==> src/rtl/output_device_ctrl.sv <==
// rtl/output_device_ctrl.sv - output-write responder: device registers plus console TX FIFO
// Optional write-strobe port dev_wr_strobe is enabled by defining OUTPUT_DEV_STROBE_EN.
module output_device_ctrl #(
  parameter int         NUM_REGS   = 4,
  parameter logic [7:0] CONSOLE_ID = 8'h10,
  parameter int         PTR_W      = 2
) (
  input  logic                   clk,
  input  logic                   reset,
  input  logic                   output_is_write,
  input  logic [7:0]             io_device_id,
  input  logic [31:0]            output_devices_value,
  output logic [NUM_REGS*32-1:0] dev_regs,
`ifdef OUTPUT_DEV_STROBE_EN
  output logic [NUM_REGS-1:0]    dev_wr_strobe,
`endif
  output logic                   console_valid,
  output logic [7:0]             console_data,
  input  logic                   console_ready,
  output logic [PTR_W:0]         console_level,
  output logic                   console_overflow
);

  localparam int             DEPTH      = 1 << PTR_W;
  localparam logic [PTR_W:0] LP_FULL    = (PTR_W+1)'(DEPTH);
  localparam logic [PTR_W:0] LP_LVL_ONE = (PTR_W+1)'(1);
  localparam logic [PTR_W-1:0] LP_PTR_ONE = PTR_W'(1);

  logic [NUM_REGS-1:0]   w_reg_we;
  logic                  w_push;
  logic                  w_pop;
  logic                  w_full;
  logic                  w_accept;

  logic [NUM_REGS*32-1:0] r_dev_regs;
  logic [7:0]             r_mem [DEPTH];
  logic [PTR_W-1:0]       r_wr_ptr;
  logic [PTR_W-1:0]       r_rd_ptr;
  logic [PTR_W:0]         r_level;
  logic                   r_overflow;

  always_comb begin
    w_reg_we = '0;
    for (int i = 0; i < NUM_REGS; i++) begin
      w_reg_we[i] = output_is_write && (io_device_id == 8'(i));
    end
  end

  assign w_push   = output_is_write && (io_device_id == CONSOLE_ID);
  assign w_full   = (r_level == LP_FULL);
  assign w_pop    = (r_level != '0) && console_ready;
  // A pop on the same edge frees the slot, so a full FIFO can still take the push.
  assign w_accept = w_push && (!w_full || w_pop);

  always_ff @(posedge clk or posedge reset) begin
    if (reset) begin
      r_dev_regs <= '0;
    end else begin
      for (int i = 0; i < NUM_REGS; i++) begin
        if (w_reg_we[i]) r_dev_regs[32*i +: 32] <= output_devices_value;
      end
    end
  end

  // Storage needs no reset: entries are only observable between the pointers.
  always_ff @(posedge clk) begin
    if (w_accept) r_mem[r_wr_ptr] <= output_devices_value[7:0];
  end

  always_ff @(posedge clk or posedge reset) begin
    if (reset) begin
      r_wr_ptr   <= '0;
      r_rd_ptr   <= '0;
      r_level    <= '0;
      r_overflow <= 1'b0;
    end else begin
      if (w_accept) r_wr_ptr <= r_wr_ptr + LP_PTR_ONE;
      if (w_pop)    r_rd_ptr <= r_rd_ptr + LP_PTR_ONE;
      if (w_push && !w_accept) r_overflow <= 1'b1;
      unique case ({w_accept, w_pop})
        2'b10:   r_level <= r_level + LP_LVL_ONE;
        2'b01:   r_level <= r_level - LP_LVL_ONE;
        default: r_level <= r_level;
      endcase
    end
  end

`ifdef OUTPUT_DEV_STROBE_EN
  logic [NUM_REGS-1:0] r_strobe;

  always_ff @(posedge clk or posedge reset) begin
    if (reset) r_strobe <= '0;
    else       r_strobe <= w_reg_we;
  end

  assign dev_wr_strobe = r_strobe;
`endif

  assign dev_regs         = r_dev_regs;
  assign console_valid    = (r_level != '0);
  assign console_data     = r_mem[r_rd_ptr];
  assign console_level    = r_level;
  assign console_overflow = r_overflow;

endmodule
==> config.mk <==
export PLATFORM = asap7
export DESIGN_NAME = output_device_ctrl
export DESIGN_NICKNAME = d
export VERILOG_FILES = /design/src/rtl/output_device_ctrl.sv
export SDC_FILE = /design/constraint.sdc
export NUM_CORES = 1
export LEC_CHECK = 0
export ABC_AREA = 1
export CAP_MARGIN = 20
export CORE_UTILIZATION = 55
export CORNER = TC
export DETAILED_ROUTE_END_ITERATION = 6
export DONT_BUFFER_PORTS = 1
export GPL_TIMING_DRIVEN = 1
export PLACE_DENSITY = 0.84
export SYNTH_ARGS = -nofsm -noshare
export SYNTH_HDL_FRONTEND = slang
export SYNTH_SLANG_ARGS = --single-unit
==> constraint.sdc <==
# times in ps, capacitances in fF
create_clock -name clk -period 1070 [get_ports clk]
set_clock_uncertainty 10 [all_clocks]
set_input_delay 107 -clock clk [delete_from_list [all_inputs] [get_ports clk]]
set_output_delay 107 -clock clk [all_outputs]
set_load 0.5 [all_outputs]
-- Word-level counts from Yosys, hierarchy flattened
Memory sizes are Yosys's and may differ from the RTL's.
Cells that the tools add are included.
- $add $sub $neg: 4
- equal/unequal tests: 7
- muxes and demuxes: 3
- reductions and logical operators: 14
- operator list (cell ; number):
    equality test 8 x 2 -> 1 bit, second input constant ; 2
    equality test 8 x 1 -> 1 bit, second input constant ; 1
    equality test 8 x 5 -> 1 bit, second input constant ; 1
    logical AND 1 bit ; 8
    zero test 8 bit ; 1
    one-hot mux 3 bit (2 select lines) ; 1
    adder 2 x 1 -> 2 bit, second input constant ; 2
    adder 3 x 1 -> 3 bit, second input constant ; 1
    equality test 3 bit, second input constant ; 1
    nonzero test 3 bit ; 1
    subtractor 3 x 1 -> 3 bit, second input constant ; 1
    equality test 2 x 1 -> 1 bit, second input constant ; 1
    equality test 2 bit, second input constant ; 1
    zero test 1 bit ; 2
    2-to-1 mux 1 bit ; 2
    nonzero test 2 bit ; 1
    logical OR 1 bit ; 1
- bits in registers: 136
- memory bits (writable): 32
- word-level logic and storage cells: 37
- memories kept: 1
- memory list (memory ; words ; width ; read ports ; clocked after Yosys merged registers in ; write ports ; RTL line ; RTL):
    r_mem ; 4 ; 8 ; 1 ; 0 ; 1 ; 36 ; logic [7:0] r_mem [DEPTH];

-- Longest topological paths before layout
Gate-level depths: netlist (run 1).
- depth after elaboration: 6
- gate-level depth with buffers: 9

-- Least setup slack after synthesis (run 1)
No wires, ideal clock.
- path type: reg2out
- start: register r_rd_ptr[1]
- end: output port console_data[3]
- arrival: 201.1 ps
- data required time: 953.0 ps
- setup slack: 751.9 ps
- stages on the path, launching flop included: 6
- path buffers: 1
- cell sequence: DFFASRHQNx1 -> INVx1 -> BUFx2 -> AO21x1 -> AO21x1 -> NAND2x1
- cells in the longest elaborated chain, start to end: 1
- ends and longest elaborated chain (element ; RTL line ; RTL):
    from (decl) ; 38 ; logic [PTR_W-1:0] r_rd_ptr;
    from (signal assigned) ; 78 ; if (w_pop) r_rd_ptr <= r_rd_ptr + LP_PTR_ONE;
    memory read (4 x 8 bit) ; - ;
    to (decl) ; 18 ; output logic [7:0] console_data,
No other way between the ends.

-- Worst setup path after layout (run 1)
- start: register r_rd_ptr[1]
- end: output port console_data[7]
The elaborated chain is that of the path after synthesis.

==> results of run 1 <==
-- state kept, by name (all words and copies together), names as in the netlist --
register          flops
r_mem                32
console_overflow      1
r_rd_ptr              2
console_level         3
dev_regs            128
r_wr_ptr              2
-- critical path: cells and delay by family, from the launching register on --
| family | cells | cell delay [ps] |
|---|---|---|
| flip-flops | 1 | 114 |
| AO/OA/AOI/OAI | 2 | 67 |
| buffers and inverters | 1 | 89 |
| AND/OR/NAND/NOR | 1 | 15 |
-- synthesized netlist by cell type (all sizes together) --
cell type	n
OR2	2
OR4	2
XOR2	6
OR3	3
BUF	40
NAND3	3
NOR3	2
DFFHQN	32
OAI21	66
NOR2	107
AO21	129
NAND2	25
AOI21	66
AND2	3
DFFASRHQN	136
INV	207
TIEHI	1
-- per-layer routing --
layer / up-vias / track usage
M7: - / 0
M6: 0 / 0
M1: 2627 / -
M2: 3941 / 0.216
M3: 578 / 0.195
M5: 0 / 0.0313
M4: 119 / 0.0513
-- area by class of cell --
cell class,count,share of cell area
Inverter,207,0.0725
Multi-Input combinational cell,414,0.332
Clock inverter,11,0.0114
Tie cell,136,0.0467
Clock buffer,21,0.0324
Timing Repair Buffer,5,0.00343
Tap cell,106,0.0243
Sequential cell,168,0.478
-- per-stage QoR --
stage,hold slack [ps],std cells,power (uW)
2_1_floorplan,50.4,965,244
3_3_place_gp,51.0,1036,252
3_5_place_dp,51.8,1036,254
4_1_cts,13.8,1068,410
5_1_grt,9.03,1068,421
6_report,15.2,1068,408
-- power by group --
group          switching [uW]  internal [uW]  total (uW)  leakage, uW
logic                    47.6           31.9        79.6       0.0538
clock network            74.1           84.7         159      0.00736
registers                11.9            158         170       0.0289
-- kinds of logic after synthesis --
group | Yosys count | synth area share
compound gates | 261 | 0.233
other cells | 1 | 0.000371
xor+xnor | 6 | 0.00829
simple gates | 147 | 0.117
flops | 168 | 0.517
buf+inv | 247 | 0.124
-- worst paths after layout --
kind                                          start              end  slack [ps]  cells past startpoint
min reg2reg                             r_mem[1][0]      r_mem[1][0]          51                      3
max in group asynchronous                     reset     dev_regs[64]         856                      2
min                        output_devices_value[21]     dev_regs[21]          15                      1
min in group asynchronous                     reset     dev_regs[82]          21                      1
max reg2reg                        console_level[0]      r_mem[2][3]         759                      6
max                                     r_rd_ptr[1]  console_data[7]         581                      4
-- placed cells by master (no fill, tap or decap), drive strengths merged --
| cell | netlist | layout |
|---|---|---|
| CKINVDC | 0 | 2 |
| BUF | 40 | 26 |
| INV | 207 | 216 |
| XOR2 | 6 | 6 |
| AOI21 | 66 | 66 |
| TIEHI | 1 | 136 |
| NAND2 | 25 | 25 |
| NAND3 | 3 | 3 |
| DFFHQN | 32 | 32 |
| AO21 | 129 | 129 |
| NOR2 | 107 | 107 |
| DFFASRHQN | 136 | 136 |
| NOR3 | 2 | 2 |
| AND2 | 3 | 3 |
| OR2 | 2 | 2 |
| OAI21 | 66 | 66 |
| OR4 | 2 | 2 |
| OR3 | 3 | 3 |
==> impl_results.md, run 1 <==
* P per Cell Area at 3200 nW/um^2
* Setup TNS at 0 ps
* Rows at 53
* Cts bufs inserted at 17
* Finished Core Util at 0.611
* Routed length on M4 at 327 um
* Clock sinks at 168
* Diodes inserted at 0
* Minimum clock period at 489 ps
* Slew headroom at 0.0997
* Syn avg cell area at 0.142 sq um
* Mapped Cells at 830
* Mean routed wirelength per cell at 2.12 um
* Largest area contributor in the netlist: DFFASRHQNx1
* Synth cell types at 29
* Critical Path Most Common Cell: AO21x1
* PostCTS Resize Cnt at 0
* Initial DRC Count at 237
* Setup crit start kind: flop
* Die ar. at 277 sq um
* # port buffers at 0
* Initial Utilization at 0.565
* Largest net degree at the start of global routing at 80
* Multi-input gate area at 42.3 sq um
* Status: finished, final reports clean
* FILL cells at 1061
* Layout cell share with drive strength beyond 1 at 0.127
* Clock slew at reported path FFs at 18 ps
* Slowest CP cell: DFFASRHQNx1
* TritonRoute pass-1 iters at 3
* Crit share post-route at 0.457
* WS Path Type: flop to primary output
* RePlAce Congestion at 0.540
* Uppermost routed layer: M5
* CTS root buffer: BUFx4
* CP Data Arrival Time at 372 ps
* Max IR drop VDD at 0.00126 V
* Final Slew Violations at 0
* Wire length on M2 at 738 um
* First-pass GRT wire length at 3520 um
* Register bit count reported by yosys at 168
* CP peak stage delay at 114 ps
* Drt drc at 0
* Unrepaired setup endpoints after global routing: false
* FF+latch area at 60.9 sq um
* Data required time of the worst path at 953 ps
* Worst Setup End Kind: primary output
* Grt total ovfl at 0
* Final Hold Fails at 0
* Worst Path Max Fanout at 17
* DR vias at 7265
* Final HPWL DP at 1640 um
* Core box area at 209 sq um
* Place WS at 615 ps
* Die Width at 16.6 um
* DP Area at 122 sq um
* Worst hold-check path type: input port to flop
* CP cell instances: INVx1 > AO21x1 > AO21x1 > NAND2x1
* Post-CTS setup buffers at 0
* Post-synthesis sequential area ratio at 0.517
* Worst-Skew Late Latency at 84 ps
* Maximum Capacitance Violations at 0
* Vias in the first global route at 6465
* YS warnings at 1
* Clk buf depth at 2
* CTS Hold Buffers Added at 0
* IO Pins at 185
* Final wirelength at 2270 um
* Vias/cell at 6.80
* Layout area overhead at 8.18%
* GRT Total Usage at 0.100
* Final antenna-violating net count at 0
* Mapped Area at 118 sq um
* Final setup fails at 0
* Peak Freq at 2050 MHz
* Chip height at 16.6 um
* M3 Wirelength at 1090 um
* Pleak at 0.0900 uW
* Nets at 993
* CTS H-tree lvls at 4
* CTS tree: done
* Top cells by area, synth: DFFASRHQNx1, DFFHQNx1, NOR2x1, INVx1, AOI21x1
* Setup WS post-layout at 581 ps
* Synth top area share at 0.438
* Slew @ Worst Pin at 288 ps
* Post-Layout Inst Area at 127 sq um
Note: power is estimated with default switching activity, not from simulation.
==> run 2, diff against run 1 <==
==> constraint.sdc (replaced) <==
# times in ps, capacitances in fF
create_clock -name clk -period 455 [get_ports clk]
set_clock_uncertainty 10 [all_clocks]
set_input_delay 45.5 -clock clk [delete_from_list [all_inputs] [get_ports clk]]
set_output_delay 45.5 -clock clk [all_outputs]
set_load 0.5 [all_outputs]
==> run 2 against run 1 <==
  * Hold slack worse by 14 ps
  * Combinational power rose to 2.8 times the previous value
  * Core utilization up 4.5 points
  * Largest cell class unchanged
  * Largest power group unchanged
  * Highest routed layer unchanged
==> impl_results.md, run 2 (synthesis results as in run 1) <==
* Status: finished, final reports clean (unchanged)
* FF+latch area at 60.9 sq um (unchanged)
* Rows at 53 (unchanged)
* CTS root buffer: BUFx4 (unchanged)
* Finished Core Util at 0.656 (was 0.611)
* Final Instance Count excl. Fillers at 1198 (was 1068)
* Chip height at 16.6 um (unchanged)
* GRT Total Usage at 0.111 (was 0.100)
* CP cell instances: BUFx3 > INVx1 > AO21x1 > AO21x1 > NAND2x1 (was INVx1 > AO21x1 > AO21x1 > NAND2x1)
* TritonRoute pass-1 iters at 4 (was 3)
* Die ar. at 277 sq um (unchanged)
* Grt total ovfl at 0 (unchanged)
* Layout cell share with drive strength beyond 1 at 0.231 (was 0.127)
* FILL cells at 998 (was 1061)
* Slew @ Worst Pin at 147 ps (was 288 ps)
* IO Pins at 185 (unchanged)
* Crit share post-route at 0.810
* P per Cell Area at 7170 nW/um^2 (was 3200 nW/um^2)
* DP Area at 123 sq um (was 122 sq um)
* Post-Layout Inst Area at 137 sq um (was 127 sq um)
* Final HPWL DP at 1660 um (was 1640 um)
* CP peak stage delay at 59 ps (was 114 ps)
* Vias/cell at 6.62 (was 6.80)
* First-pass GRT wire length at 3900 um (was 3520 um)
* Worst Setup End Kind: primary output (unchanged)
* Layout area overhead at 16.2% (was 8.18%)
* Setup TNS at 0 ps (unchanged)
* Core box area at 209 sq um (unchanged)
* Minimum clock period at 368 ps
* Setup crit start kind: flop (unchanged)
* Largest net degree at the start of global routing at 77 (was 80)
* Final wirelength at 2510 um (was 2270 um)
* CP Data Arrival Time at 313 ps (was 372 ps)
* Initial DRC Count at 194 (was 237)
* WS Path Type: flop to primary output (unchanged)
* Clk buf depth at 2 (unchanged)
* CTS Hold Buffers Added at 123 (was 0)
* Vias in the first global route at 7406 (was 6465)
* Post-CTS setup buffers at 0 (unchanged)
* Maximum Capacitance Violations at 0 (unchanged)
* # port buffers at 0 (unchanged)
* Final setup fails at 0 (unchanged)
* RePlAce Congestion at 0.550 (was 0.540)
* Peak Freq at 2710 MHz
* WHS at 1.58 ps (was 15.2 ps)
* Slew headroom at 0.540 (was 0.0997)
* Critical Path Most Common Cell: AO21x1 (unchanged)
* Slowest CP cell: INVx1 (was DFFASRHQNx1)
* Clock slew at reported path FFs at 18 ps (about the same)
* # placed instances at 1042 (was 1036)
* Final Slew Violations at 0 (unchanged)
* CTS tree: done (unchanged)
* Max IR drop VDD at 0.00258 V (was 0.00126 V)
* Mean routed wirelength per cell at 2.10 um (was 2.12 um)
* Final Hold Fails at 0 (unchanged)
* Worst-Skew Late Latency at 84 ps (about the same)
* Diodes inserted at 0 (unchanged)
* Initial Utilization at 0.565 (unchanged)
* CTS H-tree lvls at 4 (unchanged)
* Data required time of the worst path at 400 ps (was 953 ps)
* Worst Path Max Fanout at 17 (unchanged)
* Multi-input gate area at 42.3 sq um (unchanged)
* Drt drc at 0 (unchanged)
* Cts bufs inserted at 17 (unchanged)
* DR vias at 7929 (was 7265)
* Most frequent cells in the layout: INVx1, DFFASRHQNx1, TIEHIx1 (unchanged)
* Commonest non-fill, non-tap cell in the layout: INVx1 (unchanged)
* Clock sinks at 168 (unchanged)
* Final antenna-violating net count at 0 (unchanged)
* Worst hold-check path type: input port to asynchronous set/reset pin (was input port to flop)
* Die Width at 16.6 um (unchanged)
* Nets at 1123 (was 993)
* Unrepaired setup endpoints after global routing: false (unchanged)
* Largest register FFs at 128 (unchanged)
* Pleak at 0.101 uW (was 0.0900 uW)
run 2: cell count changes in the layout (fill, tap and decap cells not counted), sizes merged:
| cell | previous run | this run |
|---|---|---|
| BUF | 26 | 156 |
| CKINVDC | 2 | 1 |
| INV | 216 | 217 |
run 2: critical path: cells and delay by family (launching register included):
kind | cells | cell delay, ps
AOI/OAI and AO/OA | 2 | 64
buffers and inverters | 2 | 94
DFF | 1 | 55
and+or+nand+nor | 1 | 15
run 2: cell type report:
type / count / share of cell area
clock buffer: 21 / 0.0290
tie: 136 / 0.0435
tap: 106 / 0.0226
clock inverter: 11 / 0.00937
sequential: 168 / 0.445
inverter: 207 / 0.0675
multi-input combinational: 414 / 0.309
timing repair buffer: 135 / 0.0747
run 2: final timing paths:
| check | startpoint | to | slack, ps | cells after the start |
|---|---|---|---|---|
| setup / recovery | r_rd_ptr[1] | console_data[7] | 87 | 5 |
| hold / removal | reset | dev_regs[49] | 2 | 4 |
| setup reg to reg | console_level[0] | r_mem[2][7] | 147 | 6 |
| hold reg to reg | r_mem[1][0] | r_mem[1][0] | 52 | 3 |
| max in group asynchronous | reset | r_wr_ptr[1] | 370 | 4 |
| min in group clk | io_device_id[5] | console_overflow | 3 | 4 |
run 2: power by group:
group	total, uW	internal (uW)	switching (uW)
combinational	222	93.2	128
sequential	392	371	21.8
clock	367	191	176
total	981	655	326
run 2: through the flow:
step	total power [uW]	worst slack, ps
finish	981	86.6
global route	1010	69.4
CTS	982	83.4
global placement	596	150
detailed placement	598	143
floorplan	574	32.4
run 2: routing by layer:
layer  routed length, um  GRT usage  vias to the layer above
M1                     -          -                     2886
M5                   103     0.0305                        0
M4                   332     0.0492                      119
M7                     0          0                        -
M2                   793      0.230                     4292
M3                  1280      0.233                      632
M6                     0          0                        0
==> run 3, diff against run 2 <==
--- a/config.mk
+++ b/config.mk
@@ -5,7 +5,7 @@
 export SDC_FILE = /design/constraint.sdc
 export NUM_CORES = 1
 export LEC_CHECK = 0
-export ABC_AREA = 1
+export ABC_AREA = 0
 export CAP_MARGIN = 20
 export CORE_UTILIZATION = 55
 export CORNER = TC
==> constraint.sdc (replaced) <==
# times in ps, capacitances in fF
create_clock -name clk -period 370 [get_ports clk]
set_clock_uncertainty 10 [all_clocks]
set_input_delay 37 -clock clk [delete_from_list [all_inputs] [get_ports clk]]
set_output_delay 37 -clock clk [all_outputs]
set_load 0.5 [all_outputs]
==> run 3 against run 2 <==
  * Global-route usage rose by 0.058 points
  * Critical path depth fell by 2
  * Clock-buffer cell count fell by 3
  * First-iteration DRC count fell by 36%
  * Combinational power fell by 3%
  * Cell count fell by 1.3%
  * Non-clock buffer count rose by 50
  * Hold slack improved by 3.2 ps
  * Register-to-register slack got worse by 86 ps
  * Power rose by 23%
  * Synthesized cell count fell by 7.3%
  * Worst setup slack got worse by 62 ps
  * Critical path type unchanged
  * Highest routed layer unchanged
==> impl_results.md, run 3 <==
* Status: finished, final reports clean (unchanged)
* Net Switching at 360 uW (was 326 uW)
* Vias in the first global route at 7237 (was 7406)
* Slew headroom at 0.132 (was 0.540)
* Setup WS post-layout at 24.6 ps (was 86.6 ps)
* PostCTS Resize Cnt at 0
* Drt drc at 0 (unchanged)
* First-pass GRT wire length at 3770 um (was 3900 um)
* FILL cells at 890 (was 998)
* Syn avg cell area at 0.144 sq um (was 0.142 sq um)
* Final HPWL DP at 1480 um (was 1660 um)
* CP cell instances: INVx1 > OA211x2 > AO21x1 (was BUFx3 > INVx1 > AO21x1 > AO21x1 > NAND2x1)
* IO Pins at 185 (unchanged)
* Combinational Power Share at 0.178 (was 0.226)
* Setup TNS at 0 ps (unchanged)
* Unrepaired setup endpoints after global routing: false (unchanged)
* Initial Utilization at 0.558 (was 0.565)
* Clock share of power at 0.369 (was 0.374)
* CTS H-tree lvls at 4 (unchanged)
* Largest area contributor in the netlist: DFFASRHQNx1 (unchanged)
* Data required time of the worst path at 323 ps (was 400 ps)
* Layout cell share with drive strength beyond 1 at 0.369 (was 0.231)
* Final Hold Fails at 0 (unchanged)
* Ys flop type: DFFASRHQNx1 (unchanged)
* Mapped Cells at 769 (was 830)
* Slew @ Worst Pin at 278 ps (was 147 ps)
* Synth top area share at 0.467 (was 0.438)
* Hold Path Stages at 4
* Final antenna-violating net count at 0 (unchanged)
* Place WS at 60.2 ps (was 143 ps)
* Top-count cell post-synth: NAND2x1 (was INVx1)
* Clock slew at reported path FFs at 18 ps (about the same)
* GRT Total Usage at 0.111 (about the same)
* Worst Setup End Kind: primary output (unchanged)
* Nets at 1110 (was 1123)
* TritonRoute pass-1 iters at 4 (unchanged)
* Die Width at 16.2 um (was 16.6 um)
* Minimum clock period at 345 ps
* Core box area at 198 sq um (was 209 sq um)
* Largest net degree at the start of global routing at 65 (was 77)
* Clock sinks at 168 (unchanged)
* Setup crit start kind: flop (unchanged)
* Worst hold-check path type: input port to flop (was input port to asynchronous set/reset pin)
* Cell Int Power at 848 uW (was 655 uW)
* Pleak at 0.116 uW (was 0.101 uW)
* Overall Power at 1210 uW (was 981 uW)
* Die ar. at 261 sq um (was 277 sq um)
* Top post-synthesis cells by count: NAND2x1, OA21x2, INVx1, DFFASRHQNx1, DFFHQNx1 (was INVx1, DFFASRHQNx1, NOR2x1, AO21x1)
* YS warnings at 1 (unchanged)
* Clk buf depth at 2 (unchanged)
* Cts bufs inserted at 17 (unchanged)
* Vias/cell at 6.59 (was 6.62)
* Peak Freq at 2900 MHz
* Most frequent cells in the layout: NAND2x1, BUFx2, OA21x2 (was INVx1, DFFASRHQNx1, TIEHIx1)
* Post-synthesis sequential area ratio at 0.552 (was 0.517)
* Mean routed wirelength per cell at 2.02 um (was 2.10 um)
* RePlAce Congestion at 0.558 (was 0.550)
* Mapped Area at 110 sq um (was 118 sq um)
* Final Slew Violations at 0 (unchanged)
* Register bit count reported by yosys at 168 (unchanged)
* CTS tree: done (unchanged)
* Maximum Capacitance Violations at 0 (unchanged)
* Chip height at 16.2 um (was 16.6 um)
* Final wirelength at 2400 um (was 2510 um)
* Crit share post-route at 0.933
* Net Sw Frac at 0.298 (was 0.333)
* CP peak stage delay at 88 ps (was 59 ps)
* DR vias at 7796 (was 7929)
* Grt total ovfl at 0 (unchanged)
* Top cells by area, synth: DFFASRHQNx1, OA21x2, NAND2x1, DFFHQNx1, INVx1 (was DFFASRHQNx1, DFFHQNx1, NOR2x1, INVx1, AOI21x1)
* CP Data Arrival Time at 298 ps (was 313 ps)
* Reg power frac at 0.453 (was 0.400)
* Slowest CP cell: DFFASRHQNx1 (was INVx1)
* Commonest non-fill, non-tap cell in the layout: NAND2x1 (was INVx1)
* Diodes inserted at 0 (unchanged)
* R2R depth at 7 (was 6)
* CTS root buffer: BUFx4 (unchanged)
* # port buffers at 0 (unchanged)
* Synth async-reset ratio at 0.810 (unchanged)
* Layout area overhead at 22.2% (was 16.2%)
* WS Path Type: flop to primary output (unchanged)
* Max IR drop VDD at 0.00367 V (was 0.00258 V)
* Rows at 52 (was 53)
* Synth cell types at 24 (was 29)
* P per Cell Area at 8960 nW/um^2 (was 7170 nW/um^2)
* Worst-Skew Late Latency at 85 ps (was 84 ps)
* Largest register FFs at 128 (unchanged)
* Worst Path Max Fanout at 9 (was 17)
* Final setup fails at 0 (unchanged)
* Initial DRC Count at 125 (was 194)
## run 3: cell count changes after synthesis, moves of 8 or more
cell     change
BUFx2       +17
NAND2x1    +151
OA21x2     +160
OAI21x1     -64
OA211x2      +9
AO21x2      -56
AOI21x1     -66
INVx1       -40
INVx2        -8
NOR2x1      -95
AO21x1      -53
## run 3: logic make-up after synthesis
logic type / Yosys count / share of synthesized area
AO/OA/AOI/OAI: 191 / 0.175
XOR/XNOR: 4 / 0.00581
buffers and inverters: 200 / 0.101
flip-flops: 168 / 0.552
other: 1 / 0.000396
AND/OR/NAND/NOR: 205 / 0.166
## run 3: power by group through the flow
stage | clock network [uW] | logic [uW] | registers [uW]
2_1_floorplan | 0 | 170 | 550
3_3_place_gp | 0 | 174 | 560
3_5_place_dp | 0 | 176 | 560
4_1_cts | 449 | 213 | 548
5_1_grt | 465 | 227 | 549
6_report | 446 | 215 | 548
## run 3: area by class of cell
| cell class | instances | area, sq um | area share |
|---|---|---|---|
| Tie cell | 136 | 5.95 | 0.0441 |
| Tap cell | 104 | 3.03 | 0.0225 |
| Clock inverter | 14 | 2.23 | 0.0165 |
| Sequential cell | 168 | 60.9 | 0.451 |
| Timing Repair Buffer | 185 | 14.0 | 0.104 |
| Multi-Input combinational cell | 400 | 38.3 | 0.284 |
| Inverter | 158 | 6.95 | 0.0516 |
| Clock buffer | 18 | 3.54 | 0.0263 |
## run 3: metrics by stage
stage          cells  instance area, sq um  utilization  hold WS (ps)
4_1_cts         1182                   135        0.681         0.382
6_report        1183                   135        0.682          4.73
3_3_place_gp     983                   117        0.591          36.8
3_5_place_dp     983                   117        0.591          35.4
2_1_floorplan    904                   116            -          37.7
5_1_grt         1183                   135        0.682         0.689
## run 3: worst max-delay path, delay by kind of cell (launching register included)
family	cells	cell delay (ps)
AO/OA/AOI/OAI	2	79
flip-flops	1	88
buffers and inverters	1	46
## run 3: repair_timing
action / in CTS / in global routing
setup buffers: 0 / 0
hold buffers: 167 / 1
endpoints found under the hold margin: 224 / 5
## run 3: worst paths after layout
check / from / to / slack (ps)
min in group asynchronous: reset / dev_regs[110] / 9
max: r_rd_ptr[1] / console_data[6] / 25
max in group asynchronous: reset / dev_regs[99] / 221
max reg2reg: console_level[2] / r_mem[0][2] / 62
min: io_device_id[2] / dev_regs[73] / 5
min reg2reg: r_mem[0][0] / r_mem[0][0] / 56
## run 3: routing by layer
| metal | wire (um) | part of all wire | global-route usage |
|---|---|---|---|
| M7 | 0 | 0 | 0 |
| M6 | 0 | 0 | 0 |
| M5 | 78 | 0.033 | 0.0256 |
| M4 | 319 | 0.13 | 0.0405 |
| M3 | 1200 | 0.50 | 0.232 |
| M2 | 793 | 0.33 | 0.248 |
